`config.mk`:
```
export PLATFORM = asap7
export DESIGN_NAME = pool_window_feeder
export DESIGN_NICKNAME = d
export VERILOG_FILES = /design/src/rtl/pool_window_feeder_pkg.sv /design/src/rtl/pool_line_buffer.sv /design/src/rtl/pool_window_feeder.sv
export SDC_FILE = /design/constraint.sdc
export NUM_CORES = 1
export LEC_CHECK = 0
export ABC_AREA = 1
export BUFFER_PORTS_ARGS = -buffer_cell BUFx2_ASAP7_75t_R
export CELL_PAD_IN_SITES_DETAIL_PLACEMENT = 0
export CELL_PAD_IN_SITES_GLOBAL_PLACEMENT = 1
export CORE_ASPECT_RATIO = 1.1
export CORE_UTILIZATION = 55
export CORNER = BC
export CTS_BUF_LIST = BUFx8_ASAP7_75t_R
export DETAILED_ROUTE_END_ITERATION = 16
export HOLD_SLACK_MARGIN = 8.0
export PLACE_DENSITY_LB_ADDON = 0.1
export SETUP_SLACK_MARGIN = 30.0
export SLEW_MARGIN = 20
export SYNTH_ARGS = -nofsm -noshare
export SYNTH_HDL_FRONTEND = slang
export SYNTH_SLANG_ARGS = --single-unit
```
`constraint.sdc`:
```
# times in ps, capacitances in fF
create_clock -name clk -period 340 [get_ports clk]
set_clock_uncertainty 20 [all_clocks]
set_input_delay 17 -clock clk [delete_from_list [all_inputs] [get_ports clk]]
set_output_delay 17 -clock clk [all_outputs]
set_load 2 [all_outputs]
```
`src/rtl/pool_window_feeder_pkg.sv`:
```
// Shared types and defaults for the 4x4 pooling window feeder.
// The optional window counter is enabled with POOL_WINDOW_FEEDER_STATS_EN.
package pool_window_feeder_pkg;

  typedef enum logic {
    S_FILL = 1'b0,
    S_LAST = 1'b1
  } fsm_state_t;

  localparam int DEF_DW    = 8;
  localparam int DEF_IMG_W = 28;
  localparam int DEF_IMG_H = 28;
  localparam int LB_ROWS   = 3;
  localparam int WIN_PIX   = 4;

  // Counter width that never collapses to zero bits.
  function automatic int clog2_min1(input int n);
    return (n <= 2) ? 1 : $clog2(n);
  endfunction

endpackage

```
`src/rtl/pool_line_buffer.sv`:
```
// Three buffered band rows, each IMG_W/4 words of four packed pixels.
// Every row has its own write port and asynchronous read port.
module pool_line_buffer
  import pool_window_feeder_pkg::*;
#(
  parameter int DW    = DEF_DW,
  parameter int IMG_W = DEF_IMG_W,
  parameter int DEPTH = IMG_W / WIN_PIX,
  parameter int AW    = clog2_min1(DEPTH),
  parameter int WW    = WIN_PIX * DW
) (
  input  logic                           clk,
  input  logic [LB_ROWS-1:0]             wr_en,
  input  logic [LB_ROWS-1:0][AW-1:0]     wr_addr,
  input  logic [LB_ROWS-1:0][WW-1:0]     wr_data,
  input  logic [LB_ROWS-1:0][AW-1:0]     rd_addr,
  output logic [LB_ROWS-1:0][WW-1:0]     rd_data
);

  for (genvar r = 0; r < LB_ROWS; r++) begin : g_row
    logic [WW-1:0] mem [DEPTH];

    // Contents are never reset; every entry is written before it is read.
    always_ff @(posedge clk) begin
      if (wr_en[r]) mem[wr_addr[r]] <= wr_data[r];
    end

    assign rd_data[r] = mem[rd_addr[r]];
  end

endmodule

```
`src/rtl/pool_window_feeder.sv`:
```
// Raster pixel stream to non-overlapping 4x4 windows for a 16:1 max pooler.
// Define POOL_WINDOW_FEEDER_STATS_EN to add the saturating win_count output.
module pool_window_feeder
  import pool_window_feeder_pkg::*;
#(
  parameter int DW    = DEF_DW,
  parameter int IMG_W = DEF_IMG_W,
  parameter int IMG_H = DEF_IMG_H
) (
  input  logic            clk,
  input  logic            reset,
  input  logic [DW-1:0]   pix_in,
  input  logic            pix_valid,
  output logic            pix_ready,
  output logic [4*DW-1:0] win_a,
  output logic [4*DW-1:0] win_b,
  output logic [4*DW-1:0] win_c,
  output logic [4*DW-1:0] win_d,
  output logic            win_valid,
  input  logic            win_ready,
  output logic            win_last
`ifdef POOL_WINDOW_FEEDER_STATS_EN
  ,
  output logic [15:0]     win_count
`endif
);

  localparam int WW    = WIN_PIX * DW;
  localparam int CW    = clog2_min1(IMG_W);
  localparam int BW    = clog2_min1(IMG_H / 4);
  localparam int DEPTH = IMG_W / WIN_PIX;
  localparam int AW    = clog2_min1(DEPTH);

  fsm_state_t state, state_nxt;

  logic [CW-1:0]   col;
  logic [1:0]      band_row;
  logic [BW-1:0]   band;
  logic [3*DW-1:0] sr;

  logic            pix_acc, col_end, grp_end, band_end, load;
  logic [AW-1:0]   grp;
  logic [WW-1:0]   packed_word;

  logic [LB_ROWS-1:0]           lb_we;
  logic [LB_ROWS-1:0][AW-1:0]   lb_waddr, lb_raddr;
  logic [LB_ROWS-1:0][WW-1:0]   lb_wdata, lb_rdata;

  assign pix_ready   = !win_valid || win_ready;
  assign pix_acc     = pix_valid && pix_ready;
  assign col_end     = (col == CW'(IMG_W - 1));
  assign grp_end     = &col[1:0];
  assign band_end    = (band == BW'(IMG_H / 4 - 1));
  assign grp         = AW'(col >> 2);
  // Column 4k+0 lands in the top bits: oldest pixel shifted furthest left.
  assign packed_word = {sr, pix_in};
  // A load only happens on a pixel acceptance, which implies the window slot is free.
  assign load        = pix_acc && grp_end && (state == S_LAST);

  for (genvar r = 0; r < LB_ROWS; r++) begin : g_lb_port
    assign lb_we[r]    = pix_acc && grp_end && (state == S_FILL) && (band_row == 2'(r));
    assign lb_waddr[r] = grp;
    assign lb_wdata[r] = packed_word;
    assign lb_raddr[r] = grp;
  end

  pool_line_buffer #(
    .DW    (DW),
    .IMG_W (IMG_W),
    .DEPTH (DEPTH),
    .AW    (AW),
    .WW    (WW)
  ) u_lb (
    .clk     (clk),
    .wr_en   (lb_we),
    .wr_addr (lb_waddr),
    .wr_data (lb_wdata),
    .rd_addr (lb_raddr),
    .rd_data (lb_rdata)
  );

  always_ff @(posedge clk or negedge reset) begin
    if (!reset) state <= S_FILL;
    else        state <= state_nxt;
  end

  always_comb begin
    state_nxt = state;
    case (state)
      S_FILL: if (pix_acc && col_end && band_row == 2'd2) state_nxt = S_LAST;
      S_LAST: if (pix_acc && col_end)                     state_nxt = S_FILL;
      default:                                            state_nxt = S_FILL;
    endcase
  end

  always_ff @(posedge clk or negedge reset) begin
    if (!reset) begin
      col      <= '0;
      band_row <= '0;
      band     <= '0;
      sr       <= '0;
    end else if (pix_acc) begin
      sr <= {sr[2*DW-1:0], pix_in};
      if (col_end) begin
        col      <= '0;
        band_row <= band_row + 2'd1;
        if (band_row == 2'd3) band <= band_end ? '0 : band + BW'(1);
      end else begin
        col <= col + CW'(1);
      end
    end
  end

  always_ff @(posedge clk or negedge reset) begin
    if (!reset) begin
      win_valid <= 1'b0;
      win_last  <= 1'b0;
      win_a     <= '0;
      win_b     <= '0;
      win_c     <= '0;
      win_d     <= '0;
    end else if (load) begin
      win_valid <= 1'b1;
      win_last  <= band_end && col_end;
      win_a     <= lb_rdata[0];
      win_b     <= lb_rdata[1];
      win_c     <= lb_rdata[2];
      win_d     <= packed_word;
    end else if (win_ready) begin
      win_valid <= 1'b0;
    end
  end

`ifdef POOL_WINDOW_FEEDER_STATS_EN
  always_ff @(posedge clk or negedge reset) begin
    if (!reset)                                           win_count <= '0;
    else if (win_valid && win_ready && win_count != 16'hFFFF) win_count <= win_count + 16'd1;
  end
`endif

endmodule
```
==> impl_metrics.py, run 1 <==
metrics = {
    "clock_network": {
        "cts_buffer_depth": 3,
        "cts_root_buf": "BUFx8",
        "clkLatencyLatePin_ps": 75,
        "cts_tree": "built",
        "clk_pin_slew_worst_paths_ps": 12,
        "cts_buffers": 96,
        "cts.sinks": 837,
        "htreeDepth": 3,
    },
    "drt": {
        "post_drt_via_cell_ratio": 7.40,
        "vias": 45800,
        "drt_iter0_markers": 601,
        "dr_wl_m4_um": 1540,
        "m2_length_um": 6200,
        "wl_per_cell_um": 2.69,
        "finalWirelength_um": 16600,
        "drtAntennaViolNets": 0,
        "drc": 0,
        "wl_m3_um": 8580,
        "first_pass_iters": 4,
    },
    "logic_synthesis": {
        "synth-seq-cells": 837,
        "yosysTopAreaCell": "DFFHQNx1",
        "synth-async-reset-ratio_pct": 19.7,
        "ys_seq_area_share_pct": 38.5,
        "synth_ff_type": "DFFHQNx1",
        "synth_top_area_share_pct": 29.2,
        "synthTopCellsByArea": "DFFHQNx1 (29%), NOR2x1 (20%), AOI21x1 (13%)",
        "synth_cell_types": 23,
        "yosysWarningCount": 1,
        "netlist_area_um2": 671,
        "syn_avg_cell_area_um2": 0.121,
        "synthCells": 5559,
    },
    "power": {
        "switching_share_pct": 42.0,
        "power_leakage_nw": 419,
        "p_int_mw": 11.2,
        "comb_power_share_pct": 47.7,
        "p_switching_mw": 8.08,
        "p_clk_share_pct": 16.2,
        "seqPwrFrac_pct": 36.1,
        "power_density_mw_per_mm2": 26800,
        "ir_worst_vdd_uv": 15000,
    },
    "layout": {
        "drive_gt1_share_pct": 12.0,
        "nets": 5787,
        "diodes": 0,
        "area_growth_pct": 7.05,
        "final_util_pct": 59.2,
    },
    "placed_design": {
        "port_buffers": 142,
        "place.gp.congestion": 0.574,
        "dp_hpwl_um": 10200,
    },
    "worst_hold_path": {
        "min_path_type": "flop to flop",
    },
    "critical_path": {
        "slowest_stage": "DFFASRHQNx1",
        "cp.required_ps": 391,
        "crit_top_cell": "BUFx2",
        "cpLargestDelayFamily": "buffers and inverters",
        "worstSetupStartpointType": "flop",
        "criticalPathCategory": "flop to flop",
        "path_cells": "OAI21x1 -> BUFx2 -> BUFx2 -> BUFx16f -> NOR3x2 -> BUFx6f -> AOI21x1 -> NOR2x1",
        "cp_data_arrival_time_ps": 370,
        "cp_max_fo": 64,
        "path_buf_inv": 4,
        "endpoint_kind": "flop",
        "cpPeakStageDelay_ps": 49,
        "ff2ff_setup_slack_ps": 21,
    },
    "floorplanning": {
        "initial_core_util_pct": 55.3,
        "fp.dieW_um": 35.3,
        "num_io_pins": 143,
        "core_area_mm2": 0.00121,
        "die_area_mm2": 0.00136,
        "fp.dieH_um": 38.6,
        "rows": 135,
    },
    "global_route": {
        "grt_max_degree": 98,
        "grt_pass1_wl_um": 24400,
        "use_m2_pct": 34.4,
        "grt_util_m3_pct": 32.1,
        "grt_use_total_pct": 14.7,
        "top_usage_layer": "M2",
        "gr-total-overflow": 0,
        "grt_use_m4_pct": 2.25,
        "grt_pass1_vias": 40500,
    },
    "timing": {
        "slew_headroom_pct": 25.7,
        "tightest_slew_ps": 238,
        "fin_crit_ps": 319,
        "period_share_pct": 93.9,
        "hold_viol": 0,
        "setup_tns_ps": 0,
        "slew_violations": 0,
        "rsz0062_at_grt": "false",
        "max_freq_mhz": 3130,
        "setup_viol_count_final": 0,
    },
    "outcome": {
        "status": "completed",
    },
    "run": {
        "maxCapViolations": 0,
    },
}
==> cells by family after synthesis <==
group / Yosys count / synth area share [%]
flops: 837 / 38.5
other cells: 1 / 0.00652
xor+xnor: 3 / 0.0718
compound gates: 1450 / 24.3
simple gates: 1977 / 26.6
buf+inv: 1291 / 10.5
==> metrics by stage <==
step | hold slack (ps) | cells | instance area (um^2) | total power, mW | worst slack, ps
2_1_floorplan | -19.9 | 5723 | 678 | 14.7 | 102
6_report | 15.9 | 6194 | 718 | 19.2 | 20.8
5_1_grt | 11.4 | 6194 | 718 | 19.8 | 34.1
3_3_place_gp | 17.8 | 5940 | 687 | 16.1 | 35.2
3_5_place_dp | 18.1 | 5940 | 687 | 16.1 | 30.8
4_1_cts | 9.63 | 6187 | 717 | 19.2 | 38.3
==> Yosys cell counts (all sizes together) (26+ instances only) <==
cell type  count
AOI21        738
DFFHQN       672
OA21          46
NAND2        252
BUF          440
NAND3         26
DFFASRHQN    165
AO21         304
AOI211        52
AND2          97
INV          851
NOR2        1550
NOR3          49
OAI21        310
==> per-layer routing <==
metal  up-vias  part of all wire, %
M6           0                    0
M5           0                  1.9
M2       25700                   37
M7           -                    0
M1       17300                    -
M3        2530                   52
M4         284                  9.3
==> layout by cell type, fill, tap and decap left out, drive strengths merged, types with 97 or more instances in the layout <==
master	synthesis	final
DFFHQN	672	672
TIEHI	1	165
BUF	440	522
AND2	97	97
DFFASRHQN	165	165
NOR2	1550	1550
OAI21	310	310
AO21	304	304
AOI21	738	738
NAND2	252	252
INV	851	902
==> worst register-to-register path, stage delays in order (launching register included) <==
cell,delay (ps)
DFFASRHQNx1,49
OAI21x1,15
BUFx2,15
BUFx2,19
BUFx16f,23
NOR3x2,28
BUFx6f,31
AOI21x1,103
NOR2x1,14
==> final cells by class <==
type,instances,area (um^2)
multi-input cells,3430,343
flip-flops and latches,837,259
clock inverters,51,2.45
inverters,851,37.4
repair buffers,394,37.2
fillers,6797,495
clock buffers,128,22.4
well taps,338,9.86
tie cells,165,7.22
==> registers in the layout, indices dropped and copies added (netlist names) <==
name            cells
band                3
sr                 24
win_valid           1
win_last            1
u_lb.g_row.mem    672
col                 5
win_a              32
state               1
band_row            2
win_d              32
win_b              32
win_c              32
==> worst paths after layout <==
kind                                                       to             startpoint  depth (start not counted)
hold / removal             u_lb.g_row[2].mem[6][29]$_DFFE_PP_     sr[21]$_DFFE_PN0P_                          1
max in group asynchronous               win_d[22]$_DFFE_PN0P_                  reset                          8
min in group asynchronous               win_d[12]$_DFFE_PN0P_                  reset                          7
setup / recovery           u_lb.g_row[0].mem[5][25]$_DFFE_PP_  win_valid$_DFFE_PN0P_                          8
hold reg to reg            u_lb.g_row[2].mem[6][29]$_DFFE_PP_     sr[21]$_DFFE_PN0P_                          1
setup reg to reg           u_lb.g_row[0].mem[5][25]$_DFFE_PP_  win_valid$_DFFE_PN0P_                          8
==> power groups by stage <==
stage | sequential (mW) | combinational [mW] | clock, mW
3_5_place_dp | 7.09 | 9.06 | 0
5_1_grt | 7.01 | 9.58 | 3.25
6_report | 6.94 | 9.17 | 3.12
2_1_floorplan | 6.94 | 7.71 | 0
4_1_cts | 6.96 | 9.11 | 3.13
3_3_place_gp | 7.08 | 9.02 | 0
==> what timing repair did <==
item | CTS | global route
setup buffers | 1 | 5
cloned | 0 | 1
hold endpoints to repair | 464 | 0
hold buffers | 67 | 0
pin swaps | 0 | 19
endpoints found under the setup margin | 6 | 88
No activity file was read; power rests on OpenSTA's default activity.
==> run 2, diff against run 1 <==
--- a/config.mk
+++ b/config.mk
@@ -15,2 +15,3 @@
 export CTS_BUF_LIST = BUFx8_ASAP7_75t_R
+export CTS_CLUSTER_SIZE = 14
 export DETAILED_ROUTE_END_ITERATION = 16
--- a/constraint.sdc
+++ b/constraint.sdc
@@ -5,2 +5,2 @@
 set_output_delay 17 -clock clk [all_outputs]
-set_load 2 [all_outputs]
+set_load 10 [all_outputs]
==> run 2 against run 1 <==
Net effect:
- worst hold slack is essentially flat
- count of clock-buffer cells in the layout is the same
- sequential power is essentially flat
- setup slack lost 1.0 ps
- combinational power grew 8.2%
- maximum frequency shrank 0.32%
- sequential share of layout area is the same
- core utilization is the same
- wire length is essentially flat
- critical endpoint unchanged
==> impl_metrics.py, run 2 (synthesis results as in run 1) <==
metrics = {
    "outcome": {
        "status": "completed",
    },
    "clock_network": {
        "htreeDepth": 3,
        "cts_root_buf": "BUFx8",
        "cts_tree": "built",
        "clk_pin_slew_worst_paths_ps": 12,
        "cts.sinks": 837,
        "cts_buffer_depth": 3,
        "cts_buffers": 96,
        "clkLatencyLatePin_ps": 75,
    },
    "drt": {
        "finalWirelength_um": 16700,
        "post_drt_via_cell_ratio": 7.40,
        "drc": 0,
        "drtAntennaViolNets": 0,
        "first_pass_iters": 5,
        "wl_per_cell_um": 2.69,
        "drt_iter0_markers": 565,
        "vias": 45800,
    },
    "timing": {
        "max_freq_mhz": 3120,
        "rsz0062_at_grt": "false",
        "slew_violations": 0,
        "fin_crit_ps": 320,
        "setup_viol_count_final": 0,
        "setup_tns_ps": 0,
        "slew_headroom_pct": 22.5,
        "tightest_slew_ps": 248,
        "period_share_pct": 94.2,
        "hold_viol": 0,
    },
    "power": {
        "ir_worst_vdd_uv": 15000,
        "power_density_mw_per_mm2": 27800,
        "power_leakage_nw": 419,
    },
    "global_route": {
        "gr-total-overflow": 0,
        "grt_pass1_vias": 40500,
        "grt_max_degree": 98,
        "grt_pass1_wl_um": 24400,
        "grt_use_total_pct": 14.7,
    },
    "layout": {
        "final_util_pct": 59.2,
        "fillerInstances": 6797,
        "final_cell_mix": "NOR2x1 (1,541), INVx1 (886), AOI21x1 (738)",
        "final_common_cell": "NOR2x1",
        "diodes": 0,
        "drive_gt1_share_pct": 12.0,
        "largest_reg_flops": 672,
        "area_growth_pct": 7.05,
        "nets": 5787,
    },
    "critical_path": {
        "criticalPathCategory": "flop to flop",
        "endpoint_kind": "flop",
        "cp_data_arrival_time_ps": 371,
        "reg2reg_depth": 8,
        "crit_top_cell": "BUFx2",
        "cp.required_ps": 391,
        "path_cells": "OAI21x1 -> BUFx2 -> BUFx2 -> BUFx16f -> NOR3x2 -> BUFx6f -> AOI21x1 -> NOR2x1",
        "worstSetupStartpointType": "flop",
        "cpPeakStageDelay_ps": 49,
        "cp_max_fo": 64,
        "slowest_stage": "DFFASRHQNx1",
    },
    "floorplanning": {
        "die_area_mm2": 0.00136,
        "core_area_mm2": 0.00121,
        "num_io_pins": 143,
        "initial_core_util_pct": 55.3,
        "fp.dieH_um": 38.6,
        "rows": 135,
        "fp.dieW_um": 35.3,
    },
    "worst_hold_path": {
        "whs_path_depth": 1,
        "min_path_type": "flop to flop",
    },
    "placed_design": {
        "dp_hpwl_um": 10200,
        "place.gp.congestion": 0.574,
        "port_buffers": 142,
    },
    "run": {
        "maxCapViolations": 0,
    },
}
[run 2: routing by layer]
metal	track usage, %	up-vias	wire [um]
M1	-	17300	-
M6	0	0	0
M2	34.4	25700	6200
M7	0	-	0
M4	2.25	283	1560
M3	32.1	2481	8580
M5	2.34	0	313
[run 2: final timing paths]
path | startpoint | endpoint | slack [ps]
max in group asynchronous | reset | win_d[22]$_DFFE_PN0P_ | 191
max | win_valid$_DFFE_PN0P_ | u_lb.g_row[0].mem[5][25]$_DFFE_PP_ | 20
min | sr[21]$_DFFE_PN0P_ | u_lb.g_row[2].mem[6][29]$_DFFE_PP_ | 16
max reg2reg | win_valid$_DFFE_PN0P_ | u_lb.g_row[0].mem[5][25]$_DFFE_PP_ | 20
min reg2reg | sr[21]$_DFFE_PN0P_ | u_lb.g_row[2].mem[6][29]$_DFFE_PP_ | 16
min in group asynchronous | reset | win_d[8]$_DFFE_PN0P_ | 21
[run 2: repair_timing]
item	in CTS	in global routing
hold buffers	67	0
setup buffers	1	5
setup endpoints to repair	6	88
pin swaps	0	19
endpoints found under the hold margin	464	0
cloned	0	1
[run 2: stage by stage]
| step | area (um^2) | worst slack, ps | cells | power [mW] | hold slack, ps |
|---|---|---|---|---|---|
| 2_1_floorplan | 678 | 102 | 5723 | 15.4 | -19.9 |
| 6_report | 718 | 19.8 | 6194 | 20.0 | 15.9 |
| 5_1_grt | 718 | 34.1 | 6194 | 20.6 | 11.4 |
| 3_3_place_gp | 687 | 35.2 | 5940 | 16.8 | 17.8 |
| 4_1_cts | 717 | 38.3 | 6187 | 20.0 | 9.63 |
| 3_5_place_dp | 687 | 30.8 | 5940 | 16.9 | 18.1 |
[run 2: power by group]
group,internal [mW],switching (mW)
Combinational,3.19,6.72
Clock,1.72,1.40
Sequential,6.25,0.693
Total,11.2,8.81
[run 2: layout make-up]
type	instances	area, um^2	share of cell area, %
Inverter	851	37.4	5.21
Clock buffer	128	22.4	3.12
Tap cell	338	9.86	1.37
Multi-Input combinational cell	3430	343	47.8
Tie cell	165	7.22	1.01
Clock inverter	51	2.45	0.341
Sequential cell	837	259	36.0
Timing Repair Buffer	394	37.2	5.18
[run 2: worst max-delay path, delay by kind of cell, from the launching register on]
kind                   cells  cell delay, ps
AO/OA/AOI/OAI              2              45
buffers and inverters      4              85
flip-flops                 1              49
AND/OR/NAND/NOR            2              36
==> run 3, diff against run 2 <==
CORE_ASPECT_RATIO = default   (was 1.1)
clock period = 410 ps   (was 340 ps; I/O delays follow)
==> run 3 against run 2 <==
Net effect:
- wire length decreased by 1.0%
- sequential cell count unchanged
- setup slack better by 44 ps
- die area barely moved
- largest power group unchanged
==> impl_metrics.py, run 3 (synthesis results as in run 1) <==
metrics = {
    "layout": {
        "area_growth_pct": 5.83,
        "multiInputGateArea_um2": 343,
        "nets": 5746,
        "final_cell_mix": "NOR2x1 (1,541), INVx1 (903), AOI21x1 (738)",
        "final_common_cell": "NOR2x1",
        "drive_gt1_share_pct": 11.1,
        "regArea_um2": 259,
        "fillerInstances": 6722,
        "diodes": 0,
        "largest_reg_flops": 672,
        "layoutNonFillerInstCount": 6142,
    },
    "drt": {
        "drtAntennaViolNets": 0,
        "wl_m3_um": 7830,
        "drc": 0,
        "wl_per_cell_um": 2.68,
        "first_pass_iters": 5,
        "drt_iter0_markers": 702,
        "post_drt_via_cell_ratio": 7.42,
        "vias": 45600,
        "finalWirelength_um": 16500,
        "dr_wl_m4_um": 1800,
        "m2_length_um": 6580,
        "top_layer": "M5",
    },
    "timing": {
        "period_share_pct": 84.5,
        "finalWorstSetupSlack_ps": 63.5,
        "whs_ps": 10.5,
        "setup_viol_count_final": 0,
        "tightest_slew_ps": 264,
        "slew_violations": 0,
        "slew_headroom_pct": 17.5,
        "setup_tns_ps": 0,
        "max_freq_mhz": 2890,
        "hold_viol": 0,
        "fin_crit_ps": 346,
        "rsz0062_at_grt": "false",
    },
    "clock_network": {
        "clkLatencyLatePin_ps": 76,
        "clk_pin_slew_worst_paths_ps": 13,
        "cts_buffer_depth": 3,
        "cts_buffers": 99,
        "cts.sinks": 837,
        "htreeDepth": 3,
        "post-cts-setup-buffers": 0,
        "cts_tree": "built",
        "cts_root_buf": "BUFx8",
    },
    "critical_path": {
        "r2r_start": "win_valid$_DFFE_PN0P_",
        "ff2ff_setup_slack_ps": 64,
        "cp.required_ps": 459,
        "criticalPathCategory": "flop to flop",
        "path_cells": "OAI21x1 -> BUFx2 -> BUFx6f -> NOR3x2 -> BUFx3 -> AOI21x1 -> NOR2x1 -> BUFx2",
        "worstSetupStartpointType": "flop",
        "cpPeakStageDelay_ps": 79,
        "r2r_end": "u_lb.g_row[2].mem[4][0]$_DFFE_PP_",
        "crit_top_cell": "BUFx2",
        "cp_max_fo": 54,
        "endpoint_kind": "flop",
        "slowest_stage": "NOR3x2",
        "reg2reg_depth": 8,
        "cp_data_arrival_time_ps": 396,
        "path_buf_inv": 4,
        "cpLargestDelayFamily": "buffers and inverters",
    },
    "power": {
        "power_density_mw_per_mm2": 23000,
        "p_total_mw": 16.3,
        "ir_worst_vdd_uv": 9630,
        "power_leakage_nw": 410,
    },
    "outcome": {
        "status": "completed",
    },
    "floorplanning": {
        "rows": 129,
        "die_area_mm2": 0.00136,
        "fp.dieW_um": 36.9,
        "initial_core_util_pct": 55.2,
        "num_io_pins": 143,
        "fp.dieH_um": 36.9,
        "core_area_mm2": 0.00122,
    },
    "placed_design": {
        "pre_cts_ws_ps": 85.3,
        "port_buffers": 142,
        "dp.cells": 5897,
        "dp_hpwl_um": 9790,
        "place.gp.congestion": 0.568,
    },
    "run": {
        "maxCapViolations": 0,
    },
    "global_route": {
        "gr-total-overflow": 0,
        "grt_max_degree": 110,
        "grt_pass1_wl_um": 24000,
        "grt_use_total_pct": 14.4,
        "grt_pass1_vias": 39400,
    },
    "worst_hold_path": {
        "min_path_type": "primary input to async pin",
    },
}
-- run 3: cell count changes in the layout (fill, tap and decap cells not counted), sizes merged --
| cell | previous run | this run |
|---|---|---|
| INV | 902 | 922 |
| BUF | 522 | 465 |
-- run 3: layer usage --
metal	global-route usage, %	vias up
M1	-	17200
M3	28.7	2531
M5	1.99	0
M4	3.30	232
M7	0	-
M6	0	0
M2	36.5	25600
-- run 3: layout make-up --
| class | instances | share of cell area, % |
|---|---|---|
| sequential | 837 | 36.4 |
| timing repair buffer | 350 | 4.32 |
| inverter | 851 | 5.27 |
| clock inverter | 71 | 0.487 |
| tap | 323 | 1.33 |
| tie | 165 | 1.02 |
| multi-input combinational | 3430 | 48.3 |
| clock buffer | 115 | 2.84 |
-- run 3: how the worst max path moves through the flow --
stage	startpoint	cells after the start	slack, ps	end
final	win_valid$_DFFE_PN0P_	8	64	u_lb.g_row[2].mem[4][0]$_DFFE_PP_
after global routing	win_valid$_DFFE_PN0P_	8	54	u_lb.g_row[2].mem[4][0]$_DFFE_PP_
after CTS	win_valid$_DFFE_PN0P_	8	70	u_lb.g_row[2].mem[4][0]$_DFFE_PP_
after detailed placement	win_valid$_DFFE_PN0P_	6	85	u_lb.g_row[2].mem[0][12]$_DFFE_PP_
after global placement	win_valid$_DFFE_PN0P_	6	86	u_lb.g_row[2].mem[5][13]$_DFFE_PP_
after floorplan	col[3]$_DFFE_PN0P_	9	172	u_lb.g_row[2].mem[6][24]$_DFFE_PP_
-- run 3: through the flow --
step,instance area (um^2),utilization [%]
floorplan,678,-
global placement,682,56.1
detailed placement,682,56.1
CTS,710,58.4
global route,710,58.4
finish,710,58.4
-- run 3: worst register-to-register path: cells and delay by family (launching register included) --
kind,cells,stage delay (ps)
flops,1,50
buf+inv,4,129
simple gates,2,106
compound gates,2,36
-- run 3: power breakdown --
part	internal [mW]	leakage (nW)	switching, mW
combinational	2.57	261	5.50
sequential	5.18	129	0.593
clock	1.30	19.1	1.17
-- run 3: what timing repair did --
item,CTS,global route
gates resized for setup,0,0
hold buffers,59,0
hold endpoints to repair,388,0
